The PDK used here is ASAP7 with modified .lib files: the timing, capacitance and power values were changed, while the .lef, .gds and wire RC files are unchanged. All results below are for the modified .lib, and differ from what the original PDK gives.

==> src/rtl/pwm_deadtime.sv <==
// Complementary half-bridge gate driver with programmable dead time and latched fault shutdown.
// Optional switching-event counter on Sw_cnt is built only when PWM_DEADTIME_SW_CNT_EN is defined.
module pwm_deadtime #(
  parameter int DT_W = 8
) (
  input  logic            Clock,
  input  logic            Reset_n,
  input  logic            PWM_i,
  input  logic            Enable,
  input  logic [DT_W-1:0] Dead_time,
  input  logic            Fault_n,
  input  logic            Fault_clr,
  output logic            High_o,
  output logic            Low_o,
  output logic            Fault_o,
  output logic [15:0]     Sw_cnt
);

  typedef enum logic [2:0] {
    S_IDLE,
    S_DEAD,
    S_HIGH,
    S_LOW,
    S_FAULT
  } state_t;

  state_t          r_state;
  state_t          w_nextState;
  logic [DT_W-1:0] r_cnt;
  logic [DT_W-1:0] w_cntNext;
  logic            r_pwm;
  logic            r_flt1;
  logic            r_flt2;

  // Fault_n is asynchronous; two flops bring it into the Clock domain as an active-high level.
  always_ff @(posedge Clock or negedge Reset_n) begin
    if (!Reset_n) begin
      r_pwm  <= 1'b0;
      r_flt1 <= 1'b0;
      r_flt2 <= 1'b0;
    end else begin
      r_pwm  <= PWM_i;
      r_flt1 <= ~Fault_n;
      r_flt2 <= r_flt1;
    end
  end

  always_comb begin
    w_nextState = r_state;
    w_cntNext   = r_cnt;
    if (r_flt2) begin
      w_nextState = S_FAULT;
    end else if (!Enable && (r_state inside {S_DEAD, S_HIGH, S_LOW})) begin
      w_nextState = S_IDLE;
    end else begin
      case (r_state)
        S_IDLE: begin
          if (Enable) begin
            w_nextState = S_DEAD;
            w_cntNext   = Dead_time;
          end
        end
        S_HIGH: begin
          if (!r_pwm) begin
            w_nextState = S_DEAD;
            w_cntNext   = Dead_time;
          end
        end
        S_LOW: begin
          if (r_pwm) begin
            w_nextState = S_DEAD;
            w_cntNext   = Dead_time;
          end
        end
        // Target side is chosen only at expiry, so PWM activity mid-gap cannot stretch it.
        S_DEAD: begin
          if (r_cnt != '0) begin
            w_cntNext = r_cnt - DT_W'(1);
          end else begin
            w_nextState = r_pwm ? S_HIGH : S_LOW;
          end
        end
        S_FAULT: begin
          if (Fault_clr) begin
            w_nextState = S_IDLE;
          end
        end
        default: begin
          w_nextState = S_IDLE;
        end
      endcase
    end
  end

  // Gate outputs are decoded from the next state so they flip on the same edge as the FSM.
  always_ff @(posedge Clock or negedge Reset_n) begin
    if (!Reset_n) begin
      r_state <= S_IDLE;
      r_cnt   <= '0;
      High_o  <= 1'b0;
      Low_o   <= 1'b0;
      Fault_o <= 1'b0;
    end else begin
      r_state <= w_nextState;
      r_cnt   <= w_cntNext;
      High_o  <= (w_nextState == S_HIGH);
      Low_o   <= (w_nextState == S_LOW);
      Fault_o <= (w_nextState == S_FAULT);
    end
  end

`ifdef PWM_DEADTIME_SW_CNT_EN
  logic [15:0] r_swCnt;
  logic        w_swInc;
  logic        w_swClr;

  assign w_swInc = (r_state == S_DEAD) &&
                   ((w_nextState == S_HIGH) || (w_nextState == S_LOW));
  assign w_swClr = (r_state == S_FAULT) && (w_nextState == S_IDLE);

  // Counts completed dead-time transitions, saturating; an accepted fault clear zeroes it.
  always_ff @(posedge Clock or negedge Reset_n) begin
    if (!Reset_n) begin
      r_swCnt <= 16'h0000;
    end else if (w_swClr) begin
      r_swCnt <= 16'h0000;
    end else if (w_swInc && (r_swCnt != 16'hFFFF)) begin
      r_swCnt <= r_swCnt + 16'd1;
    end
  end

  assign Sw_cnt = r_swCnt;
`else
  assign Sw_cnt = 16'h0000;
`endif

endmodule

==> config.mk <==
export PLATFORM = asap7
export DESIGN_NAME = pwm_deadtime
export DESIGN_NICKNAME = d
export VERILOG_FILES = /design/src/rtl/pwm_deadtime.sv
export SDC_FILE = /design/constraint.sdc
export NUM_CORES = 1
export LEC_CHECK = 0
export BUFFER_PORTS_ARGS = -buffer_cell BUFx2_ASAP7_75t_R
export CAP_MARGIN = 15
export CORE_ASPECT_RATIO = 0.7
export CORE_MARGIN = 1
export CORE_UTILIZATION = 42
export CORNER = WC
export CTS_BUF_LIST = BUFx2_ASAP7_75t_R BUFx4_ASAP7_75t_R BUFx8_ASAP7_75t_R
export DETAILED_ROUTE_END_ITERATION = 10
export PLACE_DENSITY = 0.79
export SLEW_MARGIN = 20
export SYNTH_ARGS = -nofsm -noshare
export SYNTH_HDL_FRONTEND = slang
export SYNTH_SLANG_ARGS = --single-unit
export WC_NLDM_LIB_FILES = /design/modified/asap7sc7p5t_AO_RVT_SS_nldm_211120.lib /design/modified/asap7sc7p5t_INVBUF_RVT_SS_nldm_220122.lib /design/modified/asap7sc7p5t_OA_RVT_SS_nldm_211120.lib /design/modified/asap7sc7p5t_SIMPLE_RVT_SS_nldm_211120.lib /design/modified/asap7sc7p5t_SEQ_RVT_SS_nldm_220123.lib
==> constraint.sdc <==
# times in ps, capacitances in fF
create_clock -name Clock -period 540 [get_ports Clock]
set_input_delay 27 -clock Clock [delete_from_list [all_inputs] [get_ports Clock]]
set_output_delay 27 -clock Clock [all_outputs]
set_load 5 [all_outputs]
==> asap7_excerpts/config.mk <==
# Some lines of asap7/config.mk
# A value set with ?= is a default, which the design's own settings replace.
export DONT_USE_CELLS          = *x1p*_ASAP7* *xp*_ASAP7*
export DONT_USE_CELLS          += SDF* ICG*
export IO_PLACER_H             ?= M4
export IO_PLACER_V             ?= M5
export MIN_ROUTING_LAYER       ?= M2
export MIN_CLK_ROUTING_LAYER   ?= M4
export MAX_ROUTING_LAYER       ?= M7
==> asap7_excerpts/tech.lef <==
# Some lines of asap7/lef/asap7_tech_1x_201209.lef
LAYER M1
  TYPE ROUTING ;
  DIRECTION VERTICAL ;
  PITCH 0.036 ;
  WIDTH 0.018 ;
END M1
LAYER M2
  TYPE ROUTING ;
  DIRECTION HORIZONTAL ;
  WIDTH 0.018 ;
  PITCH 0.045 0.036 ;
END M2
LAYER M3
  TYPE ROUTING ;
  DIRECTION VERTICAL ;
  PITCH 0.036 ;
  WIDTH 0.018 ;
END M3
LAYER M4
  TYPE ROUTING ;
  DIRECTION HORIZONTAL ;
  PITCH 0.048 ;
  WIDTH 0.024 ;
END M4
LAYER M5
  TYPE ROUTING ;
  DIRECTION VERTICAL ;
  PITCH 0.048 ;
  WIDTH 0.024 ;
END M5
LAYER M6
  TYPE ROUTING ;
  DIRECTION HORIZONTAL ;
  PITCH 0.064 ;
  WIDTH 0.032 ;
END M6
LAYER M7
  TYPE ROUTING ;
  DIRECTION VERTICAL ;
  PITCH 0.064 ;
  WIDTH 0.032 ;
  TYPE ROUTING ;
  DIRECTION VERTICAL ;
END M7
# Some lines of asap7/lef/asap7sc7p5t_28_R_1x_220121a.lef
SITE asap7sc7p5t
  CLASS CORE ;
  SIZE 0.054 BY 0.270 ;
END asap7sc7p5t
==> asap7_excerpts/setRC.tcl <==
# Some lines of asap7/setRC.tcl
# kohm/um and fF/um, for estimates until the routed wires are extracted.
set_layer_rc -layer M2 -resistance 4.62311E-02 -capacitance 1.84542E-01
set_layer_rc -layer M3 -resistance 3.63251E-02 -capacitance 1.53955E-01
set_layer_rc -layer M4 -resistance 2.03083E-02 -capacitance 1.89434E-01
set_layer_rc -layer M5 -resistance 1.93005E-02 -capacitance 1.71593E-01
set_layer_rc -layer M6 -resistance 1.18619E-02 -capacitance 1.76146E-01
set_layer_rc -layer M7 -resistance 1.25311E-02 -capacitance 1.47030E-01
set_wire_rc -signal -resistance 3.23151E-02 -capacitance 1.73323E-01
set_wire_rc -clock -resistance 5.13971E-02 -capacitance 1.44549E-01
==> asap7_excerpts/modified/cells.lib <==
/* Modified .lib (not the original ASAP7 values) */
/* An excerpt, not the whole library; the values are the modified ones that the flow read. It holds,
   for a selection of cell families, the type with the most instances after synthesis of run 1. It
   also covers part of the worst setup path after layout of run 1. Delay tables are given for some
   arcs of that path, cut to the rows and columns near its slews and loads. Where several tables fit
   an arc's edges, the slowest sets its delay; tables that set no delay on this path are left out.
   The other tables are samples, cut to their first index points. All files have the units and
   conditions of the first. Other cells, attributes and tables are omitted. */
/* /design/modified/asap7sc7p5t_AO_RVT_SS_nldm_211120.lib (modified) */
library (asap7sc7p5t_AO_RVT_SS_nldm_211120) {
  delay_model : table_lookup;
  capacitive_load_unit (1,ff);
  leakage_power_unit : "1pW";
  time_unit : "1ps";
  voltage_unit : "1V";
  input_threshold_pct_fall : 50;
  input_threshold_pct_rise : 50;
  nom_voltage : 0.63;
  output_threshold_pct_fall : 50;
  output_threshold_pct_rise : 50;
  slew_lower_threshold_pct_fall : 10;
  slew_lower_threshold_pct_rise : 10;
  slew_upper_threshold_pct_fall : 90;
  slew_upper_threshold_pct_rise : 90;
  lu_table_template (delay_template_7x7_x1) {
    variable_1 : input_net_transition;
    variable_2 : total_output_net_capacitance;
  }
  power_lut_template (power_template_7x7_x1) {
    variable_1 : input_transition_time;
    variable_2 : total_output_net_capacitance;
  }
  cell (AO21x1_ASAP7_75t_R) {
    area : 0.08748;
    leakage_power () {
      value : 1515.79;
    }
    pin (Y) {
      direction : output;
      function : "(A1 * A2) + (B)";
      internal_power () {
        related_pin : "B";
        when : "(!A1 * !A2)";
        rise_power (power_template_7x7_x1) {
          index_1 ("5, 10, 20");
          index_2 ("0.72, 1.44");
          values ( \
            "0.0569715, 0.0588404", \
            "0.0553212, 0.0572625", \
            "0.052287, 0.0540046" \
          );
        }
      }
    }
    pin (A1) {
      direction : input;
      capacitance : 0.509361;
    }
    pin (A2) {
      direction : input;
      capacitance : 0.522969;
    }
    pin (B) {
      direction : input;
      capacitance : 0.52385;
    }
  }
  cell (AOI211x1_ASAP7_75t_R) {
    area : 0.17496;
    pin (Y) {
      direction : output;
      function : "(!A1 * !B * !C) + (!A2 * !B * !C)";
      timing () {
        related_pin : "A2";
        timing_sense : negative_unate;
        timing_type : combinational;
        cell_fall (delay_template_7x7_x1) {
          index_1 ("10, 20, 40");
          index_2 ("2.88, 5.76, 11.52, 23.04");
          values ( \
            "46.9182, 75.5016, 132.354, 245.817", \
            "50.6108, 79.3001, 136.075, 249.455", \
            "58.4203, 86.8393, 143.592, 256.898" \
          );
        }
      }
    }
    pin (A1) {
      direction : input;
      capacitance : 0.753124;
    }
    pin (A2) {
      direction : input;
      capacitance : 0.834433;
    }
    pin (B) {
      direction : input;
      capacitance : 0.811915;
    }
    pin (C) {
      direction : input;
      capacitance : 0.895365;
    }
  }
}
/* /design/modified/asap7sc7p5t_INVBUF_RVT_SS_nldm_220122.lib (modified) */
library (asap7sc7p5t_INVBUF_RVT_SS_nldm_211120) {
  lu_table_template (delay_template_7x7_x1) {
    variable_1 : input_net_transition;
    variable_2 : total_output_net_capacitance;
  }
  power_lut_template (power_template_7x7_x1) {
    variable_1 : input_transition_time;
    variable_2 : total_output_net_capacitance;
  }
  cell (BUFx2_ASAP7_75t_R) {
    area : 0.0729;
    leakage_power () {
      value : 2017.91;
    }
    pin (Y) {
      direction : output;
      function : "A";
      timing () {
        related_pin : "A";
        timing_sense : positive_unate;
        timing_type : combinational;
        cell_rise (delay_template_7x7_x1) {
          index_1 ("5, 10");
          index_2 ("1.44, 2.88, 5.76");
          values ( \
            "21.2342, 25.8432, 34.2479", \
            "22.8847, 27.5143, 35.8325" \
          );
        }
      }
      internal_power () {
        related_pin : "A";
        rise_power (power_template_7x7_x1) {
          index_1 ("5, 10, 20");
          index_2 ("1.44, 2.88");
          values ( \
            "0.105439, 0.110242", \
            "0.103982, 0.108623", \
            "0.100775, 0.104708" \
          );
        }
      }
    }
    pin (A) {
      direction : input;
      capacitance : 0.45585;
    }
  }
  cell (INVx1_ASAP7_75t_R) {
    area : 0.04374;
    leakage_power () {
      value : 940.52;
    }
    pin (Y) {
      direction : output;
      function : "!A";
      timing () {
        related_pin : "A";
        timing_sense : negative_unate;
        timing_type : combinational;
        cell_rise (delay_template_7x7_x1) {
          index_1 ("5, 10");
          index_2 ("0.72, 1.44, 2.88");
          values ( \
            "10.2341, 15.062, 24.5951", \
            "12.0567, 16.9179, 26.4618" \
          );
        }
      }
    }
    pin (A) {
      direction : input;
      capacitance : 0.61928;
    }
  }
}
/* /design/modified/asap7sc7p5t_OA_RVT_SS_nldm_211120.lib (modified) */
library (asap7sc7p5t_OA_RVT_SS_nldm_211120) {
  lu_table_template (delay_template_7x7_x1) {
    variable_1 : input_net_transition;
    variable_2 : total_output_net_capacitance;
  }
  cell (OA21x2_ASAP7_75t_R) {
    area : 0.10206;
    leakage_power () {
      value : 3019.77;
    }
    pin (Y) {
      direction : output;
      function : "(A1 * B) + (A2 * B)";
    }
    pin (A1) {
      direction : input;
      capacitance : 0.430924;
    }
    pin (A2) {
      direction : input;
      capacitance : 0.456056;
    }
    pin (B) {
      direction : input;
      capacitance : 0.446551;
    }
  }
  cell (OAI22x1_ASAP7_75t_R) {
    area : 0.1458;
    pin (Y) {
      direction : output;
      function : "(!A1 * !A2) + (!B1 * !B2)";
      timing () {
        related_pin : "B1";
        timing_sense : negative_unate;
        timing_type : combinational;
        when : "(A1 * A2 * !B2)";
        cell_rise (delay_template_7x7_x1) {
          index_1 ("5, 10, 20");
          index_2 ("0.72, 1.44, 2.88");
          values ( \
            "18.5997, 23.489, 33.214", \
            "20.0164, 24.9245, 34.6648", \
            "22.7034, 27.6092, 37.4138" \
          );
        }
      }
    }
    pin (A1) {
      direction : input;
      capacitance : 0.828553;
    }
    pin (A2) {
      direction : input;
      capacitance : 0.944824;
    }
    pin (B1) {
      direction : input;
      capacitance : 0.756146;
    }
    pin (B2) {
      direction : input;
      capacitance : 0.872315;
    }
  }
}
/* /design/modified/asap7sc7p5t_SIMPLE_RVT_SS_nldm_211120.lib (modified) */
library (asap7sc7p5t_SIMPLE_RVT_SS_nldm_211120) {
  lu_table_template (delay_template_7x7_x1) {
    variable_1 : input_net_transition;
    variable_2 : total_output_net_capacitance;
  }
  cell (AND2x2_ASAP7_75t_R) {
    area : 0.08748;
    leakage_power () {
      value : 3184.43;
    }
    pin (Y) {
      direction : output;
      function : "(A * B)";
    }
    pin (A) {
      direction : input;
      capacitance : 0.51462;
    }
    pin (B) {
      direction : input;
      capacitance : 0.563946;
    }
  }
  cell (AND5x1_ASAP7_75t_R) {
    area : 0.11664;
    pin (Y) {
      direction : output;
      function : "(A * B * C * D * E)";
      timing () {
        related_pin : "A";
        timing_sense : positive_unate;
        timing_type : combinational;
        cell_rise (delay_template_7x7_x1) {
          index_1 ("40, 80, 160");
          index_2 ("5.76, 11.52");
          values ( \
            "87.3916, 122.92", \
            "96.8689, 132.406", \
            "110.345, 146.749" \
          );
        }
      }
    }
    pin (A) {
      direction : input;
      capacitance : 0.553178;
    }
    pin (B) {
      direction : input;
      capacitance : 0.498049;
    }
    pin (C) {
      direction : input;
      capacitance : 0.496526;
    }
    pin (D) {
      direction : input;
      capacitance : 0.496195;
    }
    pin (E) {
      direction : input;
      capacitance : 0.539918;
    }
  }
  cell (NAND2x1_ASAP7_75t_R) {
    area : 0.08748;
    leakage_power () {
      value : 989.303;
    }
    pin (Y) {
      direction : output;
      function : "(!A) + (!B)";
      timing () {
        related_pin : "A";
        timing_sense : negative_unate;
        timing_type : combinational;
        cell_rise (delay_template_7x7_x1) {
          index_1 ("5, 10, 20");
          index_2 ("0.72, 1.44");
          values ( \
            "11.0202, 14.5146", \
            "12.2307, 15.7551", \
            "14.8352, 18.3382" \
          );
        }
      }
    }
    pin (A) {
      direction : input;
      capacitance : 0.767666;
    }
    pin (B) {
      direction : input;
      capacitance : 0.767289;
    }
  }
  cell (NOR2x1_ASAP7_75t_R) {
    area : 0.08748;
    leakage_power () {
      value : 906.195;
    }
    pin (Y) {
      direction : output;
      function : "(!A * !B)";
      timing () {
        related_pin : "A";
        timing_sense : negative_unate;
        timing_type : combinational;
        cell_rise (delay_template_7x7_x1) {
          index_1 ("5, 10, 20");
          index_2 ("0.72, 1.44");
          values ( \
            "15.0603, 20.0824", \
            "16.8229, 21.8823", \
            "19.8744, 24.9715" \
          );
        }
      }
    }
    pin (A) {
      direction : input;
      capacitance : 0.987215;
    }
    pin (B) {
      direction : input;
      capacitance : 1.00344;
    }
  }
  cell (OR3x1_ASAP7_75t_R) {
    area : 0.08748;
    leakage_power () {
      value : 1622.35;
    }
    pin (Y) {
      direction : output;
      function : "(A) + (B) + (C)";
      timing () {
        related_pin : "A";
        timing_sense : positive_unate;
        timing_type : combinational;
        cell_rise (delay_template_7x7_x1) {
          index_1 ("5, 10");
          index_2 ("0.72, 1.44, 2.88");
          values ( \
            "15.4006, 19.3022, 26.7783", \
            "16.7968, 20.7175, 28.2289" \
          );
        }
      }
    }
    pin (A) {
      direction : input;
      capacitance : 0.494261;
    }
    pin (B) {
      direction : input;
      capacitance : 0.459813;
    }
    pin (C) {
      direction : input;
      capacitance : 0.460282;
    }
  }
  cell (TIEHIx1_ASAP7_75t_R) {
    area : 0.04374;
    leakage_power () {
      value : 1.36551;
    }
    pin (H) {
      direction : output;
      function : "1";
    }
  }
  cell (XNOR2x2_ASAP7_75t_R) {
    area : 0.16038;
    leakage_power () {
      value : 2558.37;
    }
    pin (Y) {
      direction : output;
      function : "(A * B) + (!A * !B)";
      timing () {
        related_pin : "A";
        timing_sense : positive_unate;
        timing_type : combinational;
        when : "B";
        cell_rise (delay_template_7x7_x1) {
          index_1 ("5, 10, 20");
          index_2 ("1.44, 2.88");
          values ( \
            "24.8139, 29.3934", \
            "25.8437, 30.4248", \
            "27.8734, 32.446" \
          );
        }
      }
    }
    pin (A) {
      direction : input;
      capacitance : 0.75784;
    }
    pin (B) {
      direction : input;
      capacitance : 0.721384;
    }
  }
}
/* /design/modified/asap7sc7p5t_SEQ_RVT_SS_nldm_220123.lib (modified) */
library (asap7sc7p5t_SEQ_RVT_SS_nldm_220123) {
  lu_table_template (delay_template_7x7) {
    variable_1 : input_net_transition;
    variable_2 : total_output_net_capacitance;
  }
  power_lut_template (passive_power_template_7x1) {
    variable_1 : input_transition_time;
  }
  cell (DFFASRHQNx1_ASAP7_75t_R) {
    area : 0.37908;
    leakage_power () {
      value : 3684.04;
    }
    pin (QN) {
      direction : output;
      function : "IQN";
      timing () {
        related_pin : "CLK";
        timing_sense : non_unate;
        timing_type : rising_edge;
        cell_rise (delay_template_7x7) {
          index_1 ("10, 20, 40");
          index_2 ("2.88, 5.76");
          values ( \
            "106.787, 130.886", \
            "110.813, 134.913", \
            "118.286, 142.394" \
          );
        }
      }
    }
    pin (CLK) {
      direction : input;
      capacitance : 0.368885;
      internal_power () {
        when : "(!D * !RESETN * !SETN * !QN)";
        rise_power (passive_power_template_7x1) {
          index_1 ("5, 10");
          values ( \
            "0.161324, 0.160129" \
          );
        }
      }
    }
    pin (D) {
      direction : input;
      capacitance : 0.448639;
    }
    pin (RESETN) {
      direction : input;
      capacitance : 0.598421;
    }
    pin (SETN) {
      direction : input;
      capacitance : 0.872448;
    }
    ff (IQN,IQNN) {
      clear : "!SETN";
      clocked_on : "CLK";
      next_state : "!D";
      preset : "!RESETN";
    }
  }
}
Results with the modified .lib:
Word-level counts from Yosys, hierarchy flattened
Cells that the tools add are included.
- flip-flop bits (word level): 17
- word-level logic and storage cells: 44
- input bits: 14
- bitwise operators: 3
- reduce and logical (&&, ||, !) cells: 7
- muxes and demuxes: 14
- eq/ne operators: 11
- $add $sub $neg: 1
- operators by type and width (kind ; number):
    $mux 8 ; 4
    $pmux 8 s4 ; 1
    $mux 3 ; 7
    $pmux 3 s5 ; 1
    $eq 3x2->1 const B ; 4
    $reduce_bool 8->1 ; 1
    $sub 8x1->8 const B ; 1
    $reduce_and 7->1 ; 1
    $eq 3x3->1 const B ; 2
    $ne 2x2->1 const B ; 3
    $reduce_bool 4->1 ; 1
    $eq 3x1->1 const B ; 1
    $logic_not 3->1 ; 1
    $not 1->1 ; 3
    $reduce_bool 3->1 ; 1
    $ne 2x1->1 const B ; 1
    $logic_and 1x1->1 ; 1
    $logic_not 1->1 ; 1
    $mux 1 ; 1

Longest topological paths before layout
Gate-level depths: netlist of run 1.
- depth after elaboration: 6
- depth in mapped cells: 7

Least setup slack after synthesis of run 1
Ideal clock, no wire load.
- kind: reg2reg
- start: register r_cnt[0]
- end: register r_cnt[6]
- path slack: 85.4 ps
- stages on the path, launching flop included: 6
- data required time: 495.0 ps
- arrival time: 409.6 ps
- library setup time: 45.0 ps
- cells stage by stage: DFFASRHQNx1 > AND5x1 > AND4x2 > AOI211x1 > OA21x2 > OAI22x1
- cells in the longest elaborated chain, start to end: 3
- elaborated cells on any way between the ends: 6
- those cells by class: add/sub (1); eq/ne (1); mux (2); reduce/logical (2)
- ends and longest elaborated chain (element ; line ; source):
    start, declared ; 29 ; logic [DT_W-1:0] r_cnt;
    start signal, assigned ; 105 ; r_cnt <= w_cntNext;
    $sub 8x1->8 or $reduce_bool 8->1 (tied branches) ; 78, 77 ;
    $mux 8 or $ne 2x1->1 (tied branches) ; -- ;
    $pmux 8 s4 or $reduce_and 7->1 (tied branches) ; -- ;
Parallel ways exist; a longest one is shown, timed or not. The select of a mux whose other input is x is not followed.
A chain may end at the register's enable or synchronous reset.

Worst setup path in the final report of run 1
- start: register r_cnt[0]
- end: register r_cnt[5]
The elaborated chain is that of the path after synthesis.

The excerpt's cells in the synthesized netlist of run 1
- cells by type (cell ; number ; total area (um^2)):
    BUFx2 ; 18 ; 1.312
    DFFASRHQNx1 ; 16 ; 6.065
    AO21x1 ; 10 ; 0.875
    INVx1 ; 9 ; 0.394
    OA21x2 ; 6 ; 0.612
    AND2x2 ; 6 ; 0.525
    NAND2x1 ; 6 ; 0.525
    OAI22x1 ; 3 ; 0.437
    OR3x1 ; 3 ; 0.262
    NOR2x1 ; 2 ; 0.175
    AOI211x1 ; 1 ; 0.175
    XNOR2x2 ; 1 ; 0.160
    AND5x1 ; 1 ; 0.117
    TIEHIx1 ; 1 ; 0.044
    types not in the excerpt (12) ; 23 ; 2.552
    total ; 106 ; 14.230

Worst setup path after layout of run 1, arc by arc
Extracted parasitics: loads include the wires, and delays are computed at the effective capacitance, not at the whole load.
- kind: reg2reg
- clock arrival at the launching flip-flop: 50.8 ps
- arc by arc (cell ; timing arc ; edge in and out ; input wire delay (ps) ; input slew (ps) ; fanout ; output load (fF) ; cell delay (ps)):
    DFFASRHQNx1 ; CLK->QN ; rise->rise ; 0.0 ; 29.6 ; 6 ; 3.80 ; 122.0
    AND5x1 ; A->Y ; rise->rise ; 0.2 ; 82.5 ; 3 ; 1.89 ; 73.4
    AND4x2 ; D->Y ; rise->rise ; 0.1 ; 39.4 ; 4 ; 3.15 ; 63.0
    AOI211x1 ; A2->Y ; rise->fall ; 0.2 ; 37.0 ; 9 ; 7.35 ; 100.9
    OA21x2 ; B->Y ; fall->fall ; 0.2 ; 178.3 ; 1 ; 0.86 ; 64.3
    OAI22x1 ; B1->Y ; fall->rise ; 0.1 ; 18.8 ; 1 ; 0.59 ; 21.5
- arrival time: 496.8 ps
- data required time: 557.0 ps
- path slack: 60.3 ps

Results with the modified .lib:
==> qor.tcl, run 1 <==
set qor(fp.dieW_um) 8.96
set qor(crit_path_max_incr_delay_ps) 122
set qor(postRouteAntennaNets) 0
set qor(critical-path-top-delay-family) {compound AO/OA/AOI/OAI gates}
set qor(timing.hold.ws_ps) 5.15
set qor(floorplan.io_pins) 33
set qor(cp_num_buf_inv) 0
set qor(final_weighted_congestion_of_routability_driven_global_placement) 0.476
set qor(crit_path_cell_trace) {AND5x1 > AND4x2 > AOI211x1 > OA21x2 > OAI22x1}
set qor(grt_pass1_vias) 1012
set qor(post_place_setup_slack_ps) 64.6
set qor(m4_wirelength_um) 36
set qor(routed_wl_um) 244
set qor(clock_tree_from_tritoncts) {built}
set qor(grt_pass1_wl_um) 413
set qor(power.density_mw_per_mm2) 2890
set qor(ys_seq_elements) 16
set qor(grt_overflow_total) 0
set qor(clk_path_buf_depth) 2
set qor(finalSetupTns_ps) 0
set qor(floorplan.die_area_sq_um) 61.5
set qor(io_buffer_count) 16
set qor(clk_pin_slew_worst_paths_ps) 33
set qor(setup_slack_ps) 60.3
set qor(layout_min_cycle_time_ps) 480
set qor(synthTopCellsByArea) {DFFASRHQNx1_ASAP7_75t_R, BUFx2_ASAP7_75t_R, AO21x1_ASAP7_75t_R}
set qor(cp_data_required_time_ps) 557
set qor(largest_vdd_supply_drop_mv) 0.835
set qor(dr.first_iter.drc_count) 15
set qor(clkLatencyLatePin_ps) 53
set qor(maxClockFrequency_mhz) 2080
set qor(synth.top_cell.area_share_pct) 42.6
set qor(status) {completed}
set qor(cp-end-kind) {flip-flop}
set qor(reg2reg_setup_slack_ps) 60
set qor(drt_drc_violations_left) 0
set qor(rsz0062_at_grt) {false}
set qor(vias) 1014
set qor(hold_path.class) {in -> async}
set qor(synth-warning-count) 1
set qor(ys_seq_area_share_pct) 42.6
set qor(timing.slew.headroom_pct) 39.1
set qor(syn-mean-instance-area_sq_um) 0.134
set qor(post_route_cells_drive_above_1_share_pct) 33.1
set qor(detail_route.wirelength.m2_um) 83
set qor(detailroute.wirelength.m3_um) 110
set qor(report.final.setup_viol) 0
set qor(tritoncts.num_buffers) 3
set qor(critPathKind) {reg -> reg}
set qor(topRoutingLayerUsed) {M5}
set qor(drtPass1Iterations) 2
set qor(reg2regPathDepth) 5
set qor(netlist-cell-type-count) 26
set qor(max-cap-violations) 0
set qor(dp_hpwl_um) 199
set qor(die-height_um) 6.87
set qor(number_of_failing_hold_endpoints_at_the_final_stage) 0
set qor(cts_resized) 0
set qor(nets) 164
set qor(max_slew.worst_pin.slew_ps) 195
set qor(r2r-end) {r_cnt[5]}
set qor(synth_area_sq_um) 14.2
set qor(route.detailed.wl_per_inst_um) 1.34
set qor(finalCritPeriodShare_pct) 88.8
set qor(critical_path_peak_fanout) 9
set qor(clock_tree.htree_level_count) 1
set qor(floorplan.core_area_sq_um) 31.7
set qor(cp_slowest_cell) {DFFASRHQNx1_ASAP7_75t_R}
set qor(skew_ps) 4.78
set qor(avgViaCountPerCell) 5.57
set qor(crit_arrival_ps) 497
set qor(n_antenna_cell) 0
set qor(floorplan.rows) 17
set qor(globalRouteTotalUtil_pct) 5.17
set qor(clock-root-buffer) {BUFx2_ASAP7_75t_R}
set qor(critical_path.startpoint_type) {flip-flop}
set qor(floorplan.initialDensity_pct) 44.9
set qor(synthToLayoutAreaGrowth_pct) 22.3
set qor(timing.final.max_slew_violations) 0
set qor(grt_start_max_net_pins) 17
set qor(total_power_uw) 50.3
set qor(rr_startpoint) {r_cnt[0]}
set qor(synth_top_area_cell) {DFFASRHQNx1_ASAP7_75t_R}
set qor(tritoncts_num_sinks) 16
set qor(power.leakage_uw) 0.169
set qor(synthesis.instances) 106
metal layers:
metal,up-vias,track usage (%)
M7,-,0
M5,0,2.08
M2,534,10.8
M1,394,-
M4,17,3.54
M6,0,0
M3,69,9.29
power breakdown:
| group | internal (uW) | switching [uW] |
|---|---|---|
| clock network | 3.45 | 6.96 |
| registers | 19.8 | 4.32 |
| logic | 6.46 | 9.07 |
worst reg2reg max path, stage delays in order, from the launching register on:
cell and delay [ps]:
DFFASRHQNx1_ASAP7_75t_R 122, AND5x1_ASAP7_75t_R 74, AND4x2_ASAP7_75t_R 63, AOI211x1_ASAP7_75t_R 101, OA21x2_ASAP7_75t_R 64, OAI22x1_ASAP7_75t_R 22
cells in the final DEF (no fill, tap or decap), drive strengths merged:
cell type and n:
DFFASRHQN 16, OA211 1, OR4 1, XNOR2 1
AND4 1, AO21 10, AO211 1, OA21 6
TIELO 16, OAI22 3, AND3 6, AND2 6
AND5 1, XOR2 1, OAI21 2, AOI211 1
OR2 1, BUF 31, TIEHI 16, INV 9
AOI21 6, OR3 3, NOR2 2, NAND2 6
AO22 1
Yosys cell counts:
cell and count:
AOI21x1_ASAP7_75t_R 6, OAI22x1_ASAP7_75t_R 3, AO22x1_ASAP7_75t_R 1, DFFASRHQNx1_ASAP7_75t_R 16, TIEHIx1_ASAP7_75t_R 1, BUFx2_ASAP7_75t_R 18, NOR2x1_ASAP7_75t_R 2, OR2x2_ASAP7_75t_R 1
OA211x2_ASAP7_75t_R 1, NAND2x1_ASAP7_75t_R 6, XNOR2x2_ASAP7_75t_R 1, BUFx4_ASAP7_75t_R 1, AND3x1_ASAP7_75t_R 6, TIELOx1_ASAP7_75t_R 1, OR3x1_ASAP7_75t_R 3, AND2x2_ASAP7_75t_R 6
AOI211x1_ASAP7_75t_R 1, OR4x1_ASAP7_75t_R 1, AO211x2_ASAP7_75t_R 1, AND4x2_ASAP7_75t_R 1, OAI21x1_ASAP7_75t_R 2, XOR2x2_ASAP7_75t_R 1, INVx1_ASAP7_75t_R 9, AND5x1_ASAP7_75t_R 1
OA21x2_ASAP7_75t_R 6, AO21x1_ASAP7_75t_R 10
final cells by class:
class                           count  area [sq um]
Clock buffer                        3         0.219
Fill cell                         176          14.3
Multi-Input combinational cell     60          6.27
Tap cell                           34         0.991
Timing Repair Buffer               28          2.07
Tie cell                           32          1.40
Inverter                            9         0.394
Sequential cell                    16          6.07
cells by family after synthesis:
| group | after synthesis | share of synthesized area, % |
|---|---|---|
| AO/OA/AOI/OAI | 31 | 24.7 |
| XOR/XNOR | 2 | 2.25 |
| buffers and inverters | 28 | 12.7 |
| flip-flops | 16 | 42.6 |
| other | 2 | 0.615 |
| AND/OR/NAND/NOR | 27 | 17.1 |
metrics by stage:
stage               instances  area, sq um  utilization, %
finish                    182         17.4            54.9
global route              182         17.4            54.9
CTS                       182         17.4            54.9
detailed placement        169         16.5            51.9
global placement          169         16.5            51.9
floorplan                 136         15.5               -
repair_timing:
item / 4_1_cts / 5_1_grt
endpoints found under the hold margin: 22 / 0
setup buffers: 0 / 0
hold buffers: 10 / 0
registers in the layout, indices dropped and copies added, names as in the netlist:
name and flops:
Low_o 1, High_o 1, r_cnt 8, r_flt2 1, r_pwm 1, Fault_o 1, r_flt1 1, r_state 2
how the worst max path moves through the flow:
| stage | from | to | cells past startpoint |
|---|---|---|---|
| final | r_cnt[0] | r_cnt[5] | 5 |
| after global routing | r_cnt[0] | r_cnt[5] | 5 |
| after CTS | r_cnt[0] | r_cnt[5] | 5 |
| after detailed placement | r_cnt[0] | r_cnt[3] | 5 |
| after global placement | r_cnt[0] | r_cnt[3] | 5 |
| after floorplan | r_cnt[0] | r_cnt[6] | 5 |
Note: power is estimated with default switching activity, not from simulation.
==> run 2, diff against run 1 <==
CELL_PAD_IN_SITES_DETAIL_PLACEMENT = 0   (was default)
CELL_PAD_IN_SITES_GLOBAL_PLACEMENT = 1   (was default)
CORE_UTILIZATION = 41   (was 42)
PLACE_DENSITY = 0.93   (was 0.79)
Results with the modified .lib:
==> qor.tcl, run 2 (synthesis gave the netlist of run 1 again) <==
set qor(status) {completed} ;# unchanged
set qor(routed_wl_um) 257 ;# was 244 um
set qor(drtPass1Iterations) 2 ;# unchanged
set qor(dp_hpwl_um) 202 ;# was 199 um
set qor(tritoncts_num_sinks) 16 ;# unchanged
set qor(most-common-layout-cells) {BUFx2_ASAP7_75t_R, DFFASRHQNx1_ASAP7_75t_R, TIEHIx1_ASAP7_75t_R, TIELOx1_ASAP7_75t_R, AO21x1_ASAP7_75t_R} ;# unchanged
set qor(report.final.setup_viol) 0 ;# unchanged
set qor(grt_pass1_vias) 1071 ;# was 1012
set qor(max-cap-violations) 0 ;# unchanged
set qor(reg2regPathDepth) 5 ;# unchanged
set qor(globalRouteTotalUtil_pct) 5.48 ;# was 5.17%
set qor(clk_pin_slew_worst_paths_ps) 37 ;# was 33 ps
set qor(largest_registers_in_the_final_layout) {r_cnt: 8 flops, r_state: 2 flops} ;# unchanged
set qor(floorplan.io_pins) 33 ;# unchanged
set qor(finalCritPeriodShare_pct) 88.0 ;# was 88.8%
set qor(vias) 1024 ;# was 1014
set qor(crit_path_max_incr_delay_ps) 127 ;# was 122 ps
set qor(grt_pass1_wl_um) 441 ;# was 413 um
set qor(power.density_mw_per_mm2) 3120 ;# was 2890 mW/mm^2
set qor(avgViaCountPerCell) 5.57 ;# about the same
set qor(final_weighted_congestion_of_routability_driven_global_placement) 0.478 ;# was 0.476
set qor(floorplan.initialDensity_pct) 44.5 ;# was 44.9%
set qor(stdcell_count) 184 ;# was 182
set qor(crit_arrival_ps) 494 ;# was 497 ps
set qor(die-height_um) 6.93 ;# was 6.87 um
set qor(r2r-end) {r_cnt[3]} ;# was r_cnt[5]
set qor(timing.final.max_slew_violations) 0 ;# unchanged
set qor(floorplan.die_area_sq_um) 62.6 ;# was 61.5 sq um
set qor(floorplan.core_area_sq_um) 32.0 ;# was 31.7 sq um
set qor(hold_path.class) {in -> async} ;# unchanged
set qor(cp_data_required_time_ps) 559 ;# was 557 ps
set qor(rsz0062_at_grt) {false} ;# unchanged
set qor(maxClockFrequency_mhz) 2100 ;# was 2080 MHz
set qor(layout_min_cycle_time_ps) 475 ;# was 480 ps
set qor(cp-end-kind) {flip-flop} ;# unchanged
set qor(rr_startpoint) {r_cnt[0]} ;# unchanged
set qor(route.detailed.wl_per_inst_um) 1.40 ;# was 1.34 um
set qor(critical_path_peak_fanout) 8 ;# was 9
set qor(synthToLayoutAreaGrowth_pct) 24.1 ;# was 22.3%
set qor(clock-root-buffer) {BUFx2_ASAP7_75t_R} ;# unchanged
set qor(critPathKind) {reg -> reg} ;# unchanged
set qor(number_of_failing_hold_endpoints_at_the_final_stage) 0 ;# unchanged
set qor(clock_tree.htree_level_count) 1 ;# unchanged
set qor(finalSetupTns_ps) 0 ;# unchanged
set qor(cp_slowest_cell) {DFFASRHQNx1_ASAP7_75t_R} ;# unchanged
set qor(reg2reg_setup_slack_ps) 65 ;# was 60 ps
set qor(io_buffer_count) 16 ;# unchanged
set qor(clock_tree_from_tritoncts) {built} ;# unchanged
set qor(drt_drc_violations_left) 0 ;# unchanged
set qor(fp.dieW_um) 9.04 ;# was 8.96 um
set qor(timing.slew.headroom_pct) 45.0 ;# was 39.1%
set qor(power.leakage_uw) 0.173 ;# was 0.169 uW
set qor(post_route_cells_drive_above_1_share_pct) 34.0 ;# was 33.1%
set qor(clkLatencyLatePin_ps) 54 ;# was 53 ps
set qor(skew_ps) 4.74 ;# was 4.78 ps
set qor(critical_path.startpoint_type) {flip-flop} ;# unchanged
set qor(largest_vdd_supply_drop_mv) 0.752 ;# was 0.835 mV
set qor(final_common_cell) {BUFx2_ASAP7_75t_R} ;# unchanged
set qor(dpl.cell_count) 169 ;# unchanged
set qor(tritoncts.num_buffers) 3 ;# unchanged
set qor(nets) 165 ;# was 164
set qor(largest_reg_flops) 8 ;# unchanged
set qor(postCtsSetupBuffers) 0 ;# unchanged
set qor(max_slew.worst_pin.slew_ps) 176 ;# was 195 ps
set qor(grt_overflow_total) 0 ;# unchanged
set qor(crit_path_cell_trace) {AND5x1 > AND4x2 > AOI211x1 > OA21x2 > OAI22x1} ;# unchanged
set qor(floorplan.rows) 17 ;# unchanged
set qor(timing.hold.ws_ps) 3.13 ;# was 5.15 ps
set qor(postRouteAntennaNets) 0 ;# unchanged
set qor(dr.first_iter.drc_count) 19 ;# was 15
set qor(top_register) {r_cnt} ;# unchanged
set qor(n_antenna_cell) 0 ;# unchanged
set qor(grt_start_max_net_pins) 17 ;# unchanged
set qor(clk_path_buf_depth) 2 ;# unchanged
[run 2: cell type report]
type,instances,area [sq um]
fillers,174,14.3
multi-input cells,60,6.27
flip-flops and latches,16,6.07
repair buffers,29,2.14
tie cells,32,1.40
well taps,34,0.991
clock buffers,4,0.394
inverters,9,0.394
[run 2: worst max path at each step]
stage          startpoint  endpoint  slack (ps)  cells past startpoint
6_report         r_cnt[0]  r_cnt[3]          65                      5
5_1_grt          r_cnt[0]  r_cnt[3]          53                      5
4_1_cts          r_cnt[0]  r_cnt[5]          67                      5
3_5_place_dp     r_cnt[0]  r_cnt[5]          68                      5
3_3_place_gp     r_cnt[0]  r_cnt[3]          82                      5
2_1_floorplan    r_cnt[0]  r_cnt[6]          85                      5
[run 2: through the flow]
| stage | cell area (sq um) | power (uW) | worst slack (ps) | util (%) |
|---|---|---|---|---|
| after global placement | 16.5 | 39.0 | 81.8 | 51.5 |
| after detailed placement | 16.5 | 39.4 | 68.4 | 51.5 |
| after CTS | 17.7 | 55.0 | 67.2 | 55.2 |
| after global routing | 17.7 | 57.2 | 52.8 | 55.2 |
| final | 17.7 | 55.2 | 64.9 | 55.2 |
| after floorplan | 15.5 | 37.8 | 85.4 | - |
[run 2: critical path: cells and delay by family (launching register included)]
kind | cells | cell delay [ps]
AO/OA/AOI/OAI | 3 | 176
AND/OR/NAND/NOR | 2 | 136
flip-flops | 1 | 127
[run 2: report_power, final]
group          total [uW]  switching (uW)  internal, uW
registers            24.4            4.55          19.8
clock network        15.0            7.84          7.17
logic                15.8            9.13          6.51
total                55.2            21.5          33.5
[run 2: timing repair]
action,in CTS,in global routing
hold buffers,11,0
endpoints found under the setup margin,0,0
resized for setup,0,0
endpoints found under the hold margin,22,0
[run 2: routing by layer]
layer	GRT usage [%]	wire, um	vias up
M7	0	0	-
M6	0	0	0
M5	2.06	14	0
M4	3.47	30	16
M3	10.7	117	57
M2	10.8	94	554
M1	-	-	397
==> run 3, diff against run 2 <==
BUFFER_PORTS_ARGS = default   (was -buffer_cell BUFx2_ASAP7_75t_R)
CORE_UTILIZATION = 42   (was 41)
DONT_BUFFER_PORTS = 1   (was default)
PLACE_DENSITY = 0.83   (was 0.93)
Results with the modified .lib:
==> qor.tcl, run 3 (synthesis gave the netlist of run 1 again) <==
set qor(drt_drc_violations_left) 0 ;# unchanged
set qor(number_of_failing_hold_endpoints_at_the_final_stage) 0 ;# unchanged
set qor(floorplan.initialDensity_pct) 44.9 ;# was 44.5%
set qor(r2r-end) {r_cnt[3]} ;# unchanged
set qor(detailroute.wirelength.m3_um) 99 ;# was 117 um
set qor(largest_reg_flops) 8 ;# unchanged
set qor(critical_path_peak_fanout) 10 ;# was 8
set qor(io_buffer_count) 0 ;# was 16
set qor(tritoncts_num_sinks) 16 ;# unchanged
set qor(power.leakage_uw) 0.153 ;# was 0.173 uW
set qor(n_fill_cell) 176 ;# was 174
set qor(globalRouteTotalUtil_pct) 4.84 ;# was 5.48%
set qor(clk_pin_slew_worst_paths_ps) 33 ;# was 37 ps
set qor(largest_vdd_supply_drop_mv) 0.836 ;# was 0.752 mV
set qor(hold_path.class) {in -> async} ;# unchanged
set qor(reg2reg_setup_slack_ps) 50 ;# was 65 ps
set qor(max_slew.worst_pin.slew_ps) 207 ;# was 176 ps
set qor(clock_tree.htree_level_count) 1 ;# unchanged
set qor(m4_wirelength_um) 30 ;# unchanged
set qor(dp_hpwl_um) 187 ;# was 202 um
set qor(finish.utilization_pct) 52.7 ;# was 55.2%
set qor(fp.dieW_um) 8.96 ;# was 9.04 um
set qor(maxClockFrequency_mhz) 2040 ;# was 2100 MHz
set qor(cts-hold-fix-buffers) 19 ;# was 11
set qor(die-height_um) 6.87 ;# was 6.93 um
set qor(dr.first_iter.drc_count) 24 ;# was 19
set qor(clock-root-buffer) {BUFx2_ASAP7_75t_R} ;# unchanged
set qor(crit_arrival_ps) 508 ;# was 494 ps
set qor(final_weighted_congestion_of_routability_driven_global_placement) 0.481 ;# was 0.478
set qor(cts_resized) 0 ;# unchanged
set qor(grt_pass1_vias) 931 ;# was 1071
set qor(n_antenna_cell) 0 ;# unchanged
set qor(layout_min_cycle_time_ps) 490 ;# was 475 ps
set qor(drtPass1Iterations) 2 ;# unchanged
set qor(post_route_cells_drive_above_1_share_pct) 28.8 ;# was 34.0%
set qor(nets) 155 ;# was 165
set qor(floorplan.rows) 17 ;# unchanged
set qor(clock_tree_from_tritoncts) {built} ;# unchanged
set qor(critical_path.startpoint_type) {flip-flop} ;# unchanged
set qor(postRouteAntennaNets) 0 ;# unchanged
set qor(tritoncts.num_buffers) 3 ;# unchanged
set qor(detail_route.wirelength.m2_um) 93 ;# was 94 um
set qor(max-cap-violations) 0 ;# unchanged
set qor(avgViaCountPerCell) 5.50 ;# was 5.57
set qor(floorplan.io_pins) 33 ;# unchanged
set qor(floorplan.die_area_sq_um) 61.5 ;# was 62.6 sq um
set qor(floorplan.core_area_sq_um) 31.7 ;# was 32.0 sq um
set qor(total_power_uw) 49.9 ;# was 55.2 uW
set qor(grt_start_max_net_pins) 17 ;# unchanged
set qor(grt_pass1_wl_um) 381 ;# was 441 um
set qor(synthToLayoutAreaGrowth_pct) 17.5 ;# was 24.1%
set qor(rsz0062_at_grt) {false} ;# unchanged
set qor(route.detailed.wl_per_inst_um) 1.38 ;# was 1.40 um
set qor(top_register) {r_cnt} ;# unchanged
set qor(timing.final.max_slew_violations) 0 ;# unchanged
set qor(critPathKind) {reg -> reg} ;# unchanged
set qor(status) {completed} ;# unchanged
set qor(finalCritPeriodShare_pct) 90.7 ;# was 88.0%
set qor(routed_wl_um) 239 ;# was 257 um
set qor(cp_data_required_time_ps) 558 ;# was 559 ps
set qor(most-common-layout-cells) {BUFx2_ASAP7_75t_R, DFFASRHQNx1_ASAP7_75t_R, TIEHIx1_ASAP7_75t_R, TIELOx1_ASAP7_75t_R, AO21x1_ASAP7_75t_R} ;# unchanged
set qor(timing.slew.headroom_pct) 35.2 ;# was 45.0%
set qor(rr_startpoint) {r_cnt[1]} ;# was r_cnt[0]
set qor(vias) 952 ;# was 1024
set qor(report.final.setup_viol) 0 ;# unchanged
set qor(reg2regPathDepth) 5 ;# unchanged
set qor(grt_overflow_total) 0 ;# unchanged
set qor(clkLatencyLatePin_ps) 53 ;# was 54 ps
set qor(postCtsSetupBuffers) 0 ;# unchanged
set qor(cp-end-kind) {flip-flop} ;# unchanged
set qor(finalSetupTns_ps) 0 ;# unchanged
set qor(power.density_mw_per_mm2) 2980 ;# was 3120 mW/mm^2
set qor(final_common_cell) {BUFx2_ASAP7_75t_R} ;# unchanged
set qor(clk_path_buf_depth) 2 ;# unchanged
set qor(skew_ps) 4.54 ;# was 4.74 ps
set qor(cp_startpoint) {r_cnt[1]} ;# was r_cnt[0]
set qor(largest_registers_in_the_final_layout) {r_cnt: 8 flops, r_state: 2 flops} ;# unchanged
set qor(endpoint) {r_cnt[3]} ;# unchanged
run 3: report_power, final:
| part | total (uW) | internal (uW) | switching [uW] | leakage [uW] |
|---|---|---|---|---|
| combinational | 15.1 | 6.12 | 8.89 | 0.116 |
| sequential | 24.2 | 19.8 | 4.35 | 0.0337 |
| clock | 10.5 | 3.45 | 7.07 | 0.00303 |
run 3: per-stage QoR:
stage / hold slack, ps / cell area, sq um / cells / setup WS [ps]
finish: 5.90 / 16.7 / 173 / 50.0
floorplan: -3.51 / 15.5 / 136 / 85.4
global route: 4.91 / 16.7 / 173 / 39.6
detailed placement: -3.05 / 15.1 / 151 / 53.7
global placement: -3.04 / 15.1 / 151 / 56.7
CTS: 5.03 / 16.7 / 173 / 53.3
run 3: critical path, stage by stage (launching register included):
cell and delay, ps:
DFFASRHQNx1_ASAP7_75t_R 124, AND5x1_ASAP7_75t_R 75, AND4x2_ASAP7_75t_R 62, AOI211x1_ASAP7_75t_R 104, OA21x2_ASAP7_75t_R 66, OAI22x1_ASAP7_75t_R 23
run 3: metal layers:
layer / GRT usage, % / share of wire (%)
M2: 10.1 / 39
M3: 8.06 / 41
M4: 3.88 / 13
M5: 2.15 / 6.3
M6: 0 / 0
M7: 0 / 0
run 3: cell type report:
| class | instances | area, sq um | area share, % |
|---|---|---|---|
| clock buffers | 3 | 0.219 | 1.31 |
| inverters | 9 | 0.394 | 2.35 |
| multi-input cells | 60 | 6.27 | 37.5 |
| flip-flops and latches | 16 | 6.07 | 36.3 |
| well taps | 34 | 0.991 | 5.93 |
| tie cells | 32 | 1.40 | 8.37 |
| repair buffers | 19 | 1.39 | 8.28 |
run 3: worst min-delay path by stage:
stage                     slack [ps]  cells past startpoint  endpoint     from
after floorplan                   -4                      0   Fault_o  Reset_n
after global placement            -3                      0  r_cnt[6]  Reset_n
after detailed placement          -3                      0  r_cnt[6]  Reset_n
after CTS                          5                      3  r_cnt[6]  Reset_n
after global routing               5                      3  r_cnt[5]  Reset_n
final                              6                      3  r_cnt[6]  Reset_n
